## config.mk

```make
export PLATFORM = ihp-sg13g2
export DESIGN_NAME = mul_seq_radix4_flat
export DESIGN_NICKNAME = d
export VERILOG_FILES = /design/src/rtl/mul_seq_radix4_if.sv /design/src/rtl/mul_seq_radix4.sv /design/src/flat_wrapper.sv
export SDC_FILE = /design/constraint.sdc
export NUM_CORES = 1
export LEC_CHECK = 0
export BUFFER_PORTS_ARGS = -buffer_cell sg13g2_buf_4
export CELL_PAD_IN_SITES_DETAIL_PLACEMENT = 1
export CELL_PAD_IN_SITES_GLOBAL_PLACEMENT = 1
export CORE_ASPECT_RATIO = 0.8
export CORE_MARGIN = 20
export CORE_UTILIZATION = 44
export CTS_BUF_LIST = sg13g2_buf_4 sg13g2_buf_8 sg13g2_buf_16
export CTS_CLUSTER_SIZE = 5
export DETAILED_ROUTE_END_ITERATION = 16
export PLACE_DENSITY_LB_ADDON = 0.1
export SYNTH_ARGS = -nofsm -noshare
export SYNTH_HDL_FRONTEND = slang
export SYNTH_SLANG_ARGS = --single-unit
```

## constraint.sdc

```tcl
create_clock -name clk -period 2.9 [get_ports clk]
set_input_delay 0.29 -clock clk [delete_from_list [all_inputs] [get_ports clk]]
set_output_delay 0.29 -clock clk [all_outputs]
set_load 0.005 [all_outputs]
```

## src/rtl/mul_seq_radix4_if.sv

```systemverilog
// Operand and product handshake bundle for mul_seq_radix4.
// The master side produces operands and consumes products; the slave side is the multiplier.
interface mul_seq_radix4_if #(
    parameter int WIDTH = 8
);
    logic                 in_valid;
    logic                 in_ready;
    logic [WIDTH-1:0]     a;
    logic [WIDTH-1:0]     b;
    logic                 is_signed;
    logic                 out_valid;
    logic                 out_ready;
    logic [2*WIDTH-1:0]   out;

    modport master (
        output in_valid, a, b, is_signed, out_ready,
        input  in_ready, out_valid, out
    );

    modport slave (
        input  in_valid, a, b, is_signed, out_ready,
        output in_ready, out_valid, out
    );
endinterface

```

## src/rtl/mul_seq_radix4.sv

```systemverilog
// Iterative WIDTHxWIDTH radix-4 multiplier, one 2-bit multiplier digit per cycle, LSB digit first.
// Signed mode weights the top digit negatively, so two's-complement products come out exact.
module mul_seq_radix4 #(
    parameter int WIDTH = 8
) (
    input  logic             clk,
    input  logic             rst,
    mul_seq_radix4_if.slave  bus
);
    localparam int PW    = 2 * WIDTH;
    localparam int NDIG  = WIDTH / 2;
    localparam int CNT_W = (NDIG > 1) ? $clog2(NDIG) : 1;
    localparam logic [CNT_W-1:0] LAST_K = CNT_W'(NDIG - 1);

    if ((WIDTH % 2) != 0 || WIDTH < 2) begin : g_bad_width
        $error("mul_seq_radix4: WIDTH must be even and >= 2");
    end

    typedef enum logic [1:0] {
        S_IDLE,
        S_BUSY,
        S_DONE
    } state_t;

    state_t            r_state;
    state_t            w_next;
    logic [PW-1:0]     r_mcand;
    logic [WIDTH-1:0]  r_mplier;
    logic              r_signed;
    logic [CNT_W-1:0]  r_cnt;
    logic [PW-1:0]     r_acc;
    logic [PW-1:0]     r_out;

    logic              w_in_ready;
    logic              w_out_valid;
    logic              w_accept;
    logic              w_last;
    logic [PW-1:0]     w_pp;
    logic [PW-1:0]     w_acc_next;

    // NOTE: sequential state uses non-blocking assignments so every flop samples pre-edge values.
    always_ff @(posedge clk) begin
        if (rst) begin
            r_state <= S_IDLE;
        end else begin
            r_state <= w_next;
        end
    end

    // NOTE: every always_comb output gets a default first, otherwise an untaken branch infers a latch.
    always_comb begin
        w_next = r_state;
        case (r_state)
            S_IDLE:  if (bus.in_valid)  w_next = S_BUSY;
            S_BUSY:  if (w_last)        w_next = S_DONE;
            S_DONE:  if (bus.out_ready) w_next = S_IDLE;
            default:                    w_next = S_IDLE;
        endcase
    end

    always_comb begin
        w_in_ready  = 1'b0;
        w_out_valid = 1'b0;
        case (r_state)
            S_IDLE:  w_in_ready  = !rst;
            S_DONE:  w_out_valid = 1'b1;
            default: ;
        endcase
    end

    assign w_accept = w_in_ready && bus.in_valid;
    assign w_last   = (r_cnt == LAST_K);

    // Digit weight is b0 + 2*b1, except the top signed digit where the 2*b1 term is negative.
    always_comb begin
        w_pp = '0;
        if (r_mplier[0]) begin
            w_pp = r_mcand;
        end
        if (r_mplier[1]) begin
            if (r_signed && w_last) begin
                w_pp = w_pp - (r_mcand << 1);
            end else begin
                w_pp = w_pp + (r_mcand << 1);
            end
        end
    end

    assign w_acc_next = r_acc + w_pp;

    always_ff @(posedge clk) begin
        if (rst) begin
            r_mcand  <= '0;
            r_mplier <= '0;
            r_signed <= 1'b0;
            r_cnt    <= '0;
            r_acc    <= '0;
            r_out    <= '0;
        end else if (w_accept) begin
            r_mcand  <= {{WIDTH{bus.is_signed & bus.a[WIDTH-1]}}, bus.a};
            r_mplier <= bus.b;
            r_signed <= bus.is_signed;
            r_cnt    <= '0;
            r_acc    <= '0;
        end else if (r_state == S_BUSY) begin
            // Multiplicand pre-shifted by two each digit instead of a variable shift by 2k.
            r_mcand  <= r_mcand << 2;
            r_mplier <= r_mplier >> 2;
            r_cnt    <= r_cnt + CNT_W'(1);
            r_acc    <= w_acc_next;
            if (w_last) begin
                r_out <= w_acc_next;
            end
        end
    end

    assign bus.in_ready  = w_in_ready;
    assign bus.out_valid = w_out_valid;
    assign bus.out       = r_out;
endmodule
```

## src/flat_wrapper.sv

```systemverilog
// flat-port wrapper written by rule: the top's interface ports become plain ports
module mul_seq_radix4_flat 
#(
    parameter int WIDTH = 8
)
  (clk, rst, bus_in_valid, bus_a, bus_b, bus_is_signed, bus_out_ready, bus_in_ready, bus_out_valid, bus_out);
  mul_seq_radix4_if #(.WIDTH(WIDTH)) bus_i ();
  input  logic clk;
  input  logic rst;
  input wire logic [$bits(bus_i.in_valid)-1:0] bus_in_valid;
  input wire logic [$bits(bus_i.a)-1:0] bus_a;
  input wire logic [$bits(bus_i.b)-1:0] bus_b;
  input wire logic [$bits(bus_i.is_signed)-1:0] bus_is_signed;
  input wire logic [$bits(bus_i.out_ready)-1:0] bus_out_ready;
  output wire logic [$bits(bus_i.in_ready)-1:0] bus_in_ready;
  output wire logic [$bits(bus_i.out_valid)-1:0] bus_out_valid;
  output wire logic [$bits(bus_i.out)-1:0] bus_out;
  assign bus_i.in_valid = bus_in_valid;
  assign bus_i.a = bus_a;
  assign bus_i.b = bus_b;
  assign bus_i.is_signed = bus_is_signed;
  assign bus_i.out_ready = bus_out_ready;
  assign bus_in_ready = bus_i.in_ready;
  assign bus_out_valid = bus_i.out_valid;
  assign bus_out = bus_i.out;
  mul_seq_radix4 #(.WIDTH(WIDTH)) u_core (.clk(clk), .rst(rst), .bus(bus_i));
endmodule
```

### Word-level counts from Yosys, hierarchy flattened

Cells that the tools add are included.

* flip-flop bits (word level): 61
* output and inout port bits: 18
* word-level logic and storage cells: 40

* add/subtract/negate cells: 4
* eq/ne operators: 6
* muxes and demuxes: 13
* bitwise gates (word level): 2
* reductions and logical operators: 8

Operators with widths (count)
* two-way mux 16 bit: 5
* adder 16 bit: 2
* two-way mux 8 bit: 2
* subtractor 16 bit: 1
* two-way mux 2 bit: 3
* case mux 2 bit (3 select lines): 1
* AND reduction 3 bit: 2
* == test 2 bit, second input constant: 2
* inequality test 2 bit, second input constant: 2
* adder 2 x 1 -> 2 bit, second input constant: 1
* == test 2 x 1 -> 1 bit, second input constant: 1
* logical AND 1 bit: 2
* logical NOT 2 bit: 1
* two-way mux 1 bit: 2
* inequality test 2 x 1 -> 1 bit, second input constant: 1
* nonzero test 2 bit: 1
* OR reduction 2 bit: 1
* bitwise AND 1 bit: 1
* logical NOT 1 bit: 1
* NOT 1 bit: 1

### Logic depth before layout (Yosys ltp)

Gate-level depths: netlist (run 1).

* word-level depth: 5
* depth in mapped cells: 22

### Least setup slack after synthesis (run 1)

OpenSTA, ideal clock, no wires.

* path type: reg-to-reg
* start point: register u_core.r_mcand[0]
* end point: register u_core.r_out[13] (netlist: u_core.bus.out[13])
* data arrival time: 2621 ps
* required time: 2772 ps
* setup slack: 151 ps
* cell stages (with the launch flop): 22
* clock period less this slack: 2749 ps
* cell sequence: dfrbpq_1 buf_8 or3_1 buf_4 and3_2 a221oi_1 or3_1 buf_8 a21oi_2 a221oi_1 buf_2 mux2_1 xnor2_1 nor3_1 nand2_1 o21ai_1 or2_1 buf_2 nor4_1 nor4_2 mux2_1 o21ai_1

* cells in the longest elaborated chain, start to end: 5
* elaborated cells between the ends (all ways): 6
* classes of those cells: 3 x add/sub; 3 x mux

Ends and longest elaborated chain
* start: declaration: line mul_seq_radix4.sv:27 `logic [PW-1:0] r_mcand;`
* start signal: assignment: line mul_seq_radix4.sv:100 `r_mcand <= {{WIDTH{bus.is_signed & bus.a[WIDTH-1]}}, bus.a};`
* start signal: assignment: line mul_seq_radix4.sv:107 `r_mcand <= r_mcand << 2;`
* two-way mux 16 bit: line mul_seq_radix4.sv:77 `if (r_mplier[0]) begin`
* adder 16 bit or subtractor 16 bit (tied branches): line mul_seq_radix4.sv:84, mul_seq_radix4.sv:82
* two-way mux 16 bit: line mul_seq_radix4.sv:81 `if (r_signed && w_last) begin`
* two-way mux 16 bit *: line mul_seq_radix4.sv:80 `if (r_mplier[1]) begin`
* adder 16 bit *: line mul_seq_radix4.sv:89 `assign w_acc_next = r_acc + w_pp;`
* end signal: assignment: line mul_seq_radix4.sv:112 `r_out <= w_acc_next;`
* end: declaration: line mul_seq_radix4.sv:32 `logic [PW-1:0] r_out;`

Mark *: on every way between the ends. The rest lies on a longest branch, timed or not.
A chain may end at the register's enable or synchronous reset.

### Final worst setup path (run 1)

* start point: register u_core.r_mcand[0]
* end point: register u_core.r_acc[15]

* cells in the longest elaborated chain, start to end: 5
* elaborated cells between the ends (all ways): 6
* classes of those cells: 3 x add/sub; 3 x mux

Ends and longest elaborated chain
* two-way mux 16 bit: line mul_seq_radix4.sv:77
* adder 16 bit or subtractor 16 bit (tied branches): line mul_seq_radix4.sv:84, mul_seq_radix4.sv:82
* two-way mux 16 bit: line mul_seq_radix4.sv:81
* two-way mux 16 bit *: line mul_seq_radix4.sv:80
* adder 16 bit *: line mul_seq_radix4.sv:89
* end signal: assignment: line mul_seq_radix4.sv:110 `r_acc <= w_acc_next;`
* end: declaration: line mul_seq_radix4.sv:31 `logic [PW-1:0] r_acc;`

Marked as above.

==> flow_metrics.py, run 1 <==
metrics = {
    "outcome": {
        "status": "complete, but fails checks",
        "failed_checks": "fanout limit, setup timing",
    },
    "logic_synthesis": {
        "ys_types": 37,
        "yosys_warnings": 1,
        "synth-main-ff-cell": "dfrbpq_1",
        "synth_cells": 862,
        "synth_area_um2": 10800,
        "synth-seq-area-share_pct": 27.7,
        "syn_avg_cell_area_um2": 12.5,
        "synth-seq-cells": 61,
    },
    "route": {
        "via_count": 7167,
        "firstDrtPassIters": 5,
        "drc": 0,
        "wl_per_cell_um": 27.2,
        "drt_iter0_drc": 493,
        "vias_per_cell": 6.37,
        "totalWireLength_um": 30600,
        "detail-route-antenna-nets": 0,
    },
    "sta": {
        "finalCritPeriodShare_pct": 107,
        "tns_ps": -754,
        "rsz0062_at_grt": "yes",
        "fin_skew_ps": 8.62,
        "fmax_mhz": 321,
        "min_period_ps": 3120,
        "finalSetupViolCount": 8,
        "tightest_slew_ps": 402,
        "slew_headroom_pct": 84.0,
        "hold_viol": 0,
        "slew_viol_final": 0,
        "drv_fanout": 1,
        "setup_ws_ps": -217,
    },
    "pwr": {
        "ir_worst_vdd_mv": 6.50,
        "powerDensity_nw_per_um2": 215,
        "leakagePower_nw": 559,
    },
    "floorplan": {
        "io_pins": 39,
        "coreArea_um2": 23800,
        "die-area_um2": 38700,
        "taps": 0,
        "die_x_um": 215,
        "initial_core_util_pct": 45.4,
        "fp.dieH_um": 180,
        "row_count": 36,
    },
    "cells_and_area": {
        "fin_util_pct": 58.3,
        "syn2layout_area_growth_pct": 28.5,
        "diodes": 0,
        "drive_gt1_share_pct": 14.4,
        "stdcell_count": 1125,
        "multiInputGateArea_um2": 7180,
        "fin_nets": 1145,
        "seqCellArea_um2": 3000,
        "fillers": 1794,
    },
    "worst_setup_path": {
        "critPathMaxFanout": 7,
        "cp-endpoint": "u_core.r_acc[15]",
        "crit_family": "simple AND/OR/NAND/NOR gates",
        "crit_path_max_incr_delay_ps": 240,
        "worst_r2r_path_depth": 19,
        "crit_chain": "nor4_2, buf_2, a21oi_1, mux2_1, or3_2, a221oi_1, buf_2, buf_1, nor4_2, or4_1, o21ai_1, nand4_1, a221oi_1, mux2_1, xnor2_1, buf_2, nor4_1, nor3_1, a21oi_1",
        "crit_start": "u_core.r_mcand[0]",
        "arrival_ps": 3280,
        "reg2reg_slack_ps": -220,
        "required_ps": 3060,
        "critPathCaptureType": "flop",
        "cpMostUsedCell": "buf_2",
        "cpMaxStageDelayCell": "or3_2",
        "path_class": "flop to flop",
        "critPathBufInv": 4,
        "r2r_start": "u_core.r_mcand[0]",
        "startpoint_type": "flop",
        "cp_num_cells": 19,
        "r2r-end": "u_core.r_acc[15]",
    },
    "global_route": {
        "antenna_found_initial": 0,
        "overflow": 0,
        "gr-max-usage-layer": "Metal2",
        "metal4_usage_pct": 0.481,
        "grt_pass1_vias": 7117,
        "groute.layer.metal3.usage_pct": 14.8,
        "grt.metal2_usage_pct": 27.1,
        "grt_max_degree": 17,
        "track_usage_pct": 10.3,
        "grt_pass1_wl_um": 47500,
    },
    "placement": {
        "globalplace.congestion": 0.505,
        "hpwl_um": 22500,
        "numPlacedInstances": 1035,
        "port_buffers": 38,
    },
    "cts": {
        "clock-sinks": 61,
        "cts_root_buf": "buf_8",
        "h-tree-depth": 4,
        "clk_latency_ps": 290,
        "cts.reportedPaths.clkPinSlew_ps": 30,
        "numCtsBuffers": 17,
        "clock_path_buffers": 2,
        "cts_tree": "done",
    },
    "run": {
        "drv_cap": 0,
    },
    "min_path": {
        "hold_class": "input pin to flop",
    },
}
==> worst reg2reg max path: cells and delay by family (launching register included) <==
family | cells | stage delay (ps)
AOI/OAI and AO/OA | 5 | 620
xor gates and xnor gates | 1 | 180
buffers and inverters | 4 | 470
DFF | 1 | 200
muxes | 2 | 390
and+or+nand+nor | 7 | 1130
==> area by class of cell <==
class                   count  share of cell area [%]
flip-flops and latches     61                    21.7
tie cells                  61                    3.19
clock inverters             3                   0.118
clock buffers              17                    5.41
multi-input cells         693                    51.8
inverters                  27                    1.06
repair buffers            263                    16.7
==> placed cells by master (no fill, tap or decap), types with 9 or more instances in the layout <==
cell / instances
inv_1: 30
and2_1: 27
a21o_1: 14
xnor2_1: 42
buf_2: 27
nand2b_1: 11
nand3_1: 26
tiehi: 61
nand4_1: 18
nand2_1: 117
a221oi_1: 29
nor3_1: 22
buf_1: 191
buf_16: 16
buf_4: 41
o21ai_1: 64
mux2_1: 13
a21oi_1: 81
dfrbpq_1: 53
a21oi_2: 12
nor2_2: 9
nor3_2: 11
and3_1: 12
nor4_2: 18
a22oi_1: 20
nor2_1: 81
==> through the flow <==
stage	hold WS, ps	setup slack, ps	cell area, µm²	power [mW]
after floorplan	269	151	11200	1.57
after detailed placement	293	-247	12200	1.74
after global placement	287	-53.5	12200	1.72
after CTS	129	-12.4	13400	2.94
final	155	-217	13900	2.97
after global routing	132	-480	13900	3.09
==> synth_stat cells (all sizes together) (4+ instances only) <==
| master | n | area, µm² |
|---|---|---|
| or2 | 8 | 72.6 |
| and4 | 7 | 102 |
| dfrbpq | 61 | 2990 |
| inv | 27 | 147 |
| nand2b | 11 | 99.8 |
| and2 | 30 | 272 |
| nand3 | 26 | 236 |
| nand2 | 124 | 914 |
| o21ai | 64 | 581 |
| xor2 | 7 | 102 |
| mux2 | 13 | 236 |
| a22oi | 20 | 217 |
| nor2b | 7 | 63.5 |
| or3 | 8 | 102 |
| nor4 | 24 | 316 |
| and3 | 14 | 178 |
| or4 | 6 | 87.1 |
| nor3 | 33 | 321 |
| buf | 80 | 735 |
| nor2 | 90 | 660 |
| a21oi | 93 | 882 |
| nand3b | 4 | 50.8 |
| a21o | 15 | 192 |
| xnor2 | 42 | 610 |
| a221oi | 29 | 421 |
| nand4 | 18 | 196 |
==> sequential cells by signal, summed over array words and instances, names as in the netlist <==
register         count
u_core.r_mcand      16
u_core.bus.out      16
u_core.r_acc        16
u_core.r_mplier      8
u_core.r_state       2
u_core.r_cnt         2
u_core.r_signed      1
==> power breakdown <==
group / switching, mW / internal (mW)
Clock: 0.333 / 0.827
Sequential: 0.0239 / 1.18
Combinational: 0.368 / 0.242
Total: 0.725 / 2.25
==> routing by layer <==
layer / wire length, µm / part of all wire, %
Metal5: 51 / 0.17
Metal3: 12000 / 39
Metal4: 1490 / 4.9
Metal2: 17000 / 56
==> kinds of logic after synthesis <==
kind of cell,after synthesis,synth area share [%]
simple gates,410,34.0
compound gates,221,21.3
buf+inv,107,8.17
flops,61,27.7
xor+xnor,49,6.59
mux,13,2.19
other cells,1,0.0673
==> repair_timing <==
item | CTS | global route
resized for setup | 28 | 39
hold buffers | 0 | 0
setup endpoints to repair | 6 | 11
pin swaps | 39 | 64
setup buffers | 39 | 34
==> worst min path at each step <==
stage                       startpoint            endpoint  cells past startpoint
global placement    u_core.bus.out[13]  u_core.bus.out[13]                      2
CTS                                rst  u_core.bus.out[15]                      2
finish                             rst  u_core.bus.out[15]                      2
detailed placement  u_core.bus.out[13]  u_core.bus.out[13]                      2
floorplan            u_core.r_state[1]   u_core.r_state[0]                      1
global route                       rst  u_core.bus.out[15]                      2
(Power assumes the default switching activity.)
==> inputs of run 2 (changes only) <==
Settings changed: TNS_END_PERCENT set to 10.
==> run 2 against run 1 <==
Against the previous run: the flow still finishes with violations (fanout limit, setup timing); largest power group unchanged; count of clock-buffer cells in the layout unchanged; total power down 0.48%; critical endpoint unchanged; sequential power is essentially flat; core utilization is 0.95 points lower; largest cell class unchanged.
==> flow_metrics.py, run 2 (synthesized netlist as in run 1, its figures left out) <==
metrics = {
    "sta": {
        "drv_fanout": 1,
        "slew_viol_final": 0,
        "min_period_ps": 3080,
        "finalSetupViolCount": 7,
        "finalCritPeriodShare_pct": 106,
        "setup_ws_ps": -182,
        "tightest_slew_ps": 404,
        "slew_headroom_pct": 83.9,
        "fmax_mhz": 324,
        "rsz0062_at_grt": "yes",
        "fin_skew_ps": 9.64,
        "hold_viol": 0,
        "timing.hold.ws_ps": 155,
    },
    "cells_and_area": {
        "mostFrequentLayoutCell": "buf_1",
        "drive_gt1_share_pct": 12.9,
        "fin_nets": 1129,
        "layout_common_cells": "buf_1, nand2_1, nor2_1, a21oi_1, o21ai_1",
        "diodes": 0,
        "final_area_um2": 13600,
        "syn2layout_area_growth_pct": 26.4,
        "fin_util_pct": 57.4,
        "stdcell_count": 1109,
        "fillers": 1797,
    },
    "pwr": {
        "power_mw": 2.96,
        "powerDensity_nw_per_um2": 217,
        "power.internal_mw": 2.24,
        "sw_frac_of_total_pct": 24.3,
        "leakagePower_nw": 574,
        "ir_worst_vdd_mv": 4.06,
        "pwr-share-comb_pct": 20.1,
        "p_clk_share_pct": 39.2,
        "p_sw_uw": 720,
        "p_seq_share_pct": 40.6,
    },
    "worst_setup_path": {
        "required_ps": 3070,
        "cpMaxStageDelayCell": "o21ai_1",
        "critPathMaxFanout": 7,
        "worst_r2r_path_depth": 21,
        "critPathCaptureType": "flop",
        "path_class": "flop to flop",
        "crit_family": "simple AND/OR/NAND/NOR gates",
        "crit_path_max_incr_delay_ps": 240,
        "startpoint_type": "flop",
        "crit_start": "u_core.r_mcand[4]",
        "crit_chain": "buf_2, nor2_2, nand3b_1, and3_1, nor2_2, buf_1, o21ai_1, o21ai_1, nand4_1, buf_2, a21oi_1, nor2_2, and3_1, o21ai_1, and2_2, buf_1, buf_1, a21o_1, a21oi_2, nor3_1, a21oi_1",
        "critPathBufInv": 5,
        "r2r_start": "u_core.r_mcand[4]",
        "cp_num_cells": 21,
        "arrival_ps": 3250,
    },
    "floorplan": {
        "fp.dieH_um": 180,
        "die-area_um2": 38700,
        "initial_core_util_pct": 45.4,
        "coreArea_um2": 23800,
        "row_count": 36,
        "io_pins": 39,
        "die_x_um": 215,
        "taps": 0,
    },
    "global_route": {
        "antenna_found_initial": 0,
        "metal4_usage_pct": 0.481,
        "grt_pass1_wl_um": 47400,
        "track_usage_pct": 10.3,
        "overflow": 0,
        "gr-max-usage-layer": "Metal2",
        "grt_pass1_vias": 7111,
        "groute.layer.metal3.usage_pct": 14.8,
        "grt.metal2_usage_pct": 27.1,
        "grt_max_degree": 17,
    },
    "outcome": {
        "status": "complete, but fails checks",
        "failed_checks": "fanout limit, setup timing",
    },
    "cts": {
        "cts.reportedPaths.clkPinSlew_ps": 30,
        "clock-sinks": 61,
        "cts_tree": "done",
        "clock_path_buffers": 2,
        "h-tree-depth": 4,
        "ctsHoldBuffers": 0,
        "numCtsBuffers": 17,
        "cts_root_buf": "buf_8",
        "clk_latency_ps": 300,
    },
    "min_path": {
        "hp-start": "rst",
        "hold_depth": 2,
        "hold_class": "input pin to flop",
    },
    "route": {
        "drt_iter0_drc": 532,
        "dr_wl_metal3_um": 11800,
        "totalWireLength_um": 30000,
        "firstDrtPassIters": 5,
        "wl_per_cell_um": 27.1,
        "detail-route-antenna-nets": 0,
        "drc": 0,
        "via_count": 7025,
        "wl_metal4_um": 1590,
        "vias_per_cell": 6.33,
        "wl_metal2_um": 16600,
    },
    "placement": {
        "globalplace.congestion": 0.505,
        "numPlacedInstances": 1035,
        "hpwl_um": 22500,
        "dpl_cell_area_um2": 12200,
        "port_buffers": 38,
    },
    "run": {
        "drv_cap": 0,
    },
}
run 2: timing repair:
action	CTS	global route
gates cloned	0	0
pin swaps	38	38
setup endpoints to repair	6	11
setup buffers	38	16
resized for setup	28	20
run 2: layout make-up:
class / count / area [µm²] / share of cell area, %
Multi-Input combinational cell: 693 / 7090 / 52.0
Inverter: 27 / 147 / 1.08
Clock inverter: 3 / 16.3 / 0.120
Clock buffer: 17 / 749 / 5.49
Timing Repair Buffer: 247 / 2190 / 16.1
Tie cell: 61 / 443 / 3.25
Sequential cell: 61 / 3000 / 22.0
run 2: metrics by stage:
stage          setup WS [ps]  TNS [ps]
2_1_floorplan            151         0
3_5_place_dp            -247      -828
4_1_cts                -14.2     -38.9
3_3_place_gp           -53.5      -105
6_report                -182      -866
5_1_grt                 -388     -2880
run 2: power by group through the flow:
stage	registers (mW)	clock network (mW)	logic (mW)
5_1_grt	1.21	1.22	0.652
6_report	1.20	1.16	0.596
2_1_floorplan	1.20	0	0.378
3_3_place_gp	1.21	0	0.507
4_1_cts	1.20	1.18	0.563
3_5_place_dp	1.21	0	0.528
run 2: layer usage:
metal   share of wire, %  vias to the layer above
Metal2                55                     3286
Metal5             0.093                        -
Metal3                39                      233
Metal1                 -                     3502
Metal4               5.3                        4
run 2: path summary, 6_finish.rpt:
path                   endpoint  slack, ps
max reg2reg    u_core.r_acc[15]       -180
max            u_core.r_acc[15]       -180
min reg2reg  u_core.bus.out[13]        300
min          u_core.bus.out[15]        160
run 2: worst reg2reg max path, delay by kind of cell (launching register included):
family,cells,stage delay (ps)
buffers and inverters,5,600
AND/OR/NAND/NOR,9,1200
flip-flops,1,230
AO/OA/AOI/OAI,7,910
==> inputs of run 3 (changes only) <==
Settings changed: CORE_UTILIZATION 44 to 48.
Clock period 2.9 ns to 3.2 ns, I/O delays scaled along.
==> run 3 against run 2 <==
Against the previous run: the run ends with fanout limit unresolved; worst setup slack gained 270 ps; critical path depth is the same; cell count shrank 5.8%; cell area shrank 3.5%; critical path type unchanged; critical endpoint is now u_core.r_acc[14]; largest cell class unchanged; highest routed layer unchanged.
==> flow_metrics.py, run 3 (synthesized netlist as in run 1, its figures left out) <==
metrics = {
    "cells_and_area": {
        "stdcell_count": 1045,
        "layout_common_cells": "nand2_1, buf_1, a21oi_1, nor2_1, o21ai_1",
        "mostFrequentLayoutCell": "nand2_1",
        "diodes": 0,
        "final_area_um2": 13200,
        "fin_nets": 1065,
        "drive_gt1_share_pct": 13.6,
        "syn2layout_area_growth_pct": 22.0,
    },
    "route": {
        "drt_iter0_drc": 472,
        "wl_per_cell_um": 28.5,
        "wl_metal2_um": 16100,
        "via_count": 7027,
        "totalWireLength_um": 29800,
        "vias_per_cell": 6.72,
        "wl_metal4_um": 1820,
        "drc": 0,
        "dr_wl_metal3_um": 11800,
        "firstDrtPassIters": 5,
        "detail-route-antenna-nets": 0,
    },
    "floorplan": {
        "io_pins": 39,
        "row_count": 34,
        "taps": 0,
        "die_x_um": 208,
        "initial_core_util_pct": 50.3,
        "fp.dieH_um": 174,
        "die-area_um2": 36100,
        "coreArea_um2": 21500,
    },
    "global_route": {
        "antenna_found_initial": 0,
        "grt_pass1_vias": 6671,
        "track_usage_pct": 10.3,
        "overflow": 0,
        "grt_max_degree": 17,
        "grt_pass1_wl_um": 44500,
    },
    "cts": {
        "ctsHoldBuffers": 0,
        "numCtsBuffers": 17,
        "cts_tree": "done",
        "clk_latency_ps": 300,
        "cts.reportedPaths.clkPinSlew_ps": 30,
        "clock_path_buffers": 2,
        "clock-sinks": 61,
        "h-tree-depth": 4,
        "cts_root_buf": "buf_8",
    },
    "pwr": {
        "leakagePower_nw": 464,
        "ir_worst_vdd_mv": 4.09,
        "power_mw": 2.67,
        "powerDensity_nw_per_um2": 203,
    },
    "worst_setup_path": {
        "startpoint_type": "flop",
        "critPathMaxFanout": 7,
        "path_class": "flop to flop",
        "critPathCaptureType": "flop",
        "arrival_ps": 3290,
        "required_ps": 3380,
    },
    "sta": {
        "fmax_mhz": 321,
        "min_period_ps": 3120,
        "slew_viol_final": 0,
        "tns_ps": 0,
        "hold_viol": 0,
        "finalCritPeriodShare_pct": 97.4,
        "drv_fanout": 1,
        "fin_skew_ps": 13.7,
        "slew_headroom_pct": 81.0,
        "finalSetupViolCount": 0,
        "setup_ws_ps": 84.0,
        "tightest_slew_ps": 476,
    },
    "placement": {
        "dpl_cell_area_um2": 11700,
        "numPlacedInstances": 976,
        "hpwl_um": 21600,
        "globalplace.congestion": 0.503,
        "port_buffers": 38,
        "pre_cts_slack_ps": -63.4,
    },
    "outcome": {
        "status": "complete, but fails checks",
        "failed_checks": "fanout limit",
    },
    "min_path": {
        "hold_class": "input pin to flop",
    },
    "run": {
        "drv_cap": 0,
    },
}
==> run 3: worst max-delay path, cell delays in order (launching register included) <==
cell,delay (ps)
dfrbpq_2,210
nor4_2,130
buf_2,130
buf_2,130
nand3b_1,140
and3_2,150
nor2_2,130
buf_8,120
o21ai_1,60
o21ai_1,270
nand4_1,200
buf_2,130
nand4_1,80
nand2_1,80
or3_1,180
and3_1,110
or2_1,140
buf_1,90
nor3_2,140
o21ai_1,120
o21ai_1,70
mux2_1,180
==> run 3: final cells by class <==
type / instances / area [µm²]
multi-input cells: 693 / 7060
fillers: 1592 / 8310
tie cells: 61 / 443
inverters: 27 / 147
clock buffers: 17 / 749
flip-flops and latches: 61 / 3000
clock inverters: 3 / 16.3
repair buffers: 183 / 1750
==> run 3: metal layers <==
layer	track usage (%)	vias to the layer above	part of all wire, %
Metal2	26.9	3318	54
Metal5	0	-	0.17
Metal1	-	3375	-
Metal3	15.1	324	40
Metal4	0.400	10	6.1
==> run 3: path summary, 6_finish.rpt <==
kind	endpoint	slack, ps	depth (start not counted)	from
min reg2reg	u_core.bus.out[8]	290	2	u_core.bus.out[8]
max	u_core.r_acc[14]	80	21	u_core.r_mcand[1]
min	u_core.bus.out[15]	180	2	rst
max reg2reg	u_core.r_acc[14]	80	21	u_core.r_mcand[1]
==> run 3: per-stage QoR <==
step | util [%] | hold slack (ps)
5_1_grt | 61.3 | 160
3_3_place_gp | 54.7 | 287
6_report | 61.3 | 178
2_1_floorplan | - | 269
4_1_cts | 58.7 | 160
3_5_place_dp | 54.7 | 291
==> run 3: report_power, final <==
| group | internal (mW) | switching (mW) |
|---|---|---|
| logic | 0.198 | 0.329 |
| registers | 1.07 | 0.0210 |
| clock network | 0.750 | 0.303 |
| total | 2.02 | 0.653 |
==> run 3: timing repair <==
item,in CTS,in global routing
setup endpoints to repair,5,10
pin swaps,5,41
setup buffers,8,41
hold endpoints to repair,0,0
resized for setup,2,53
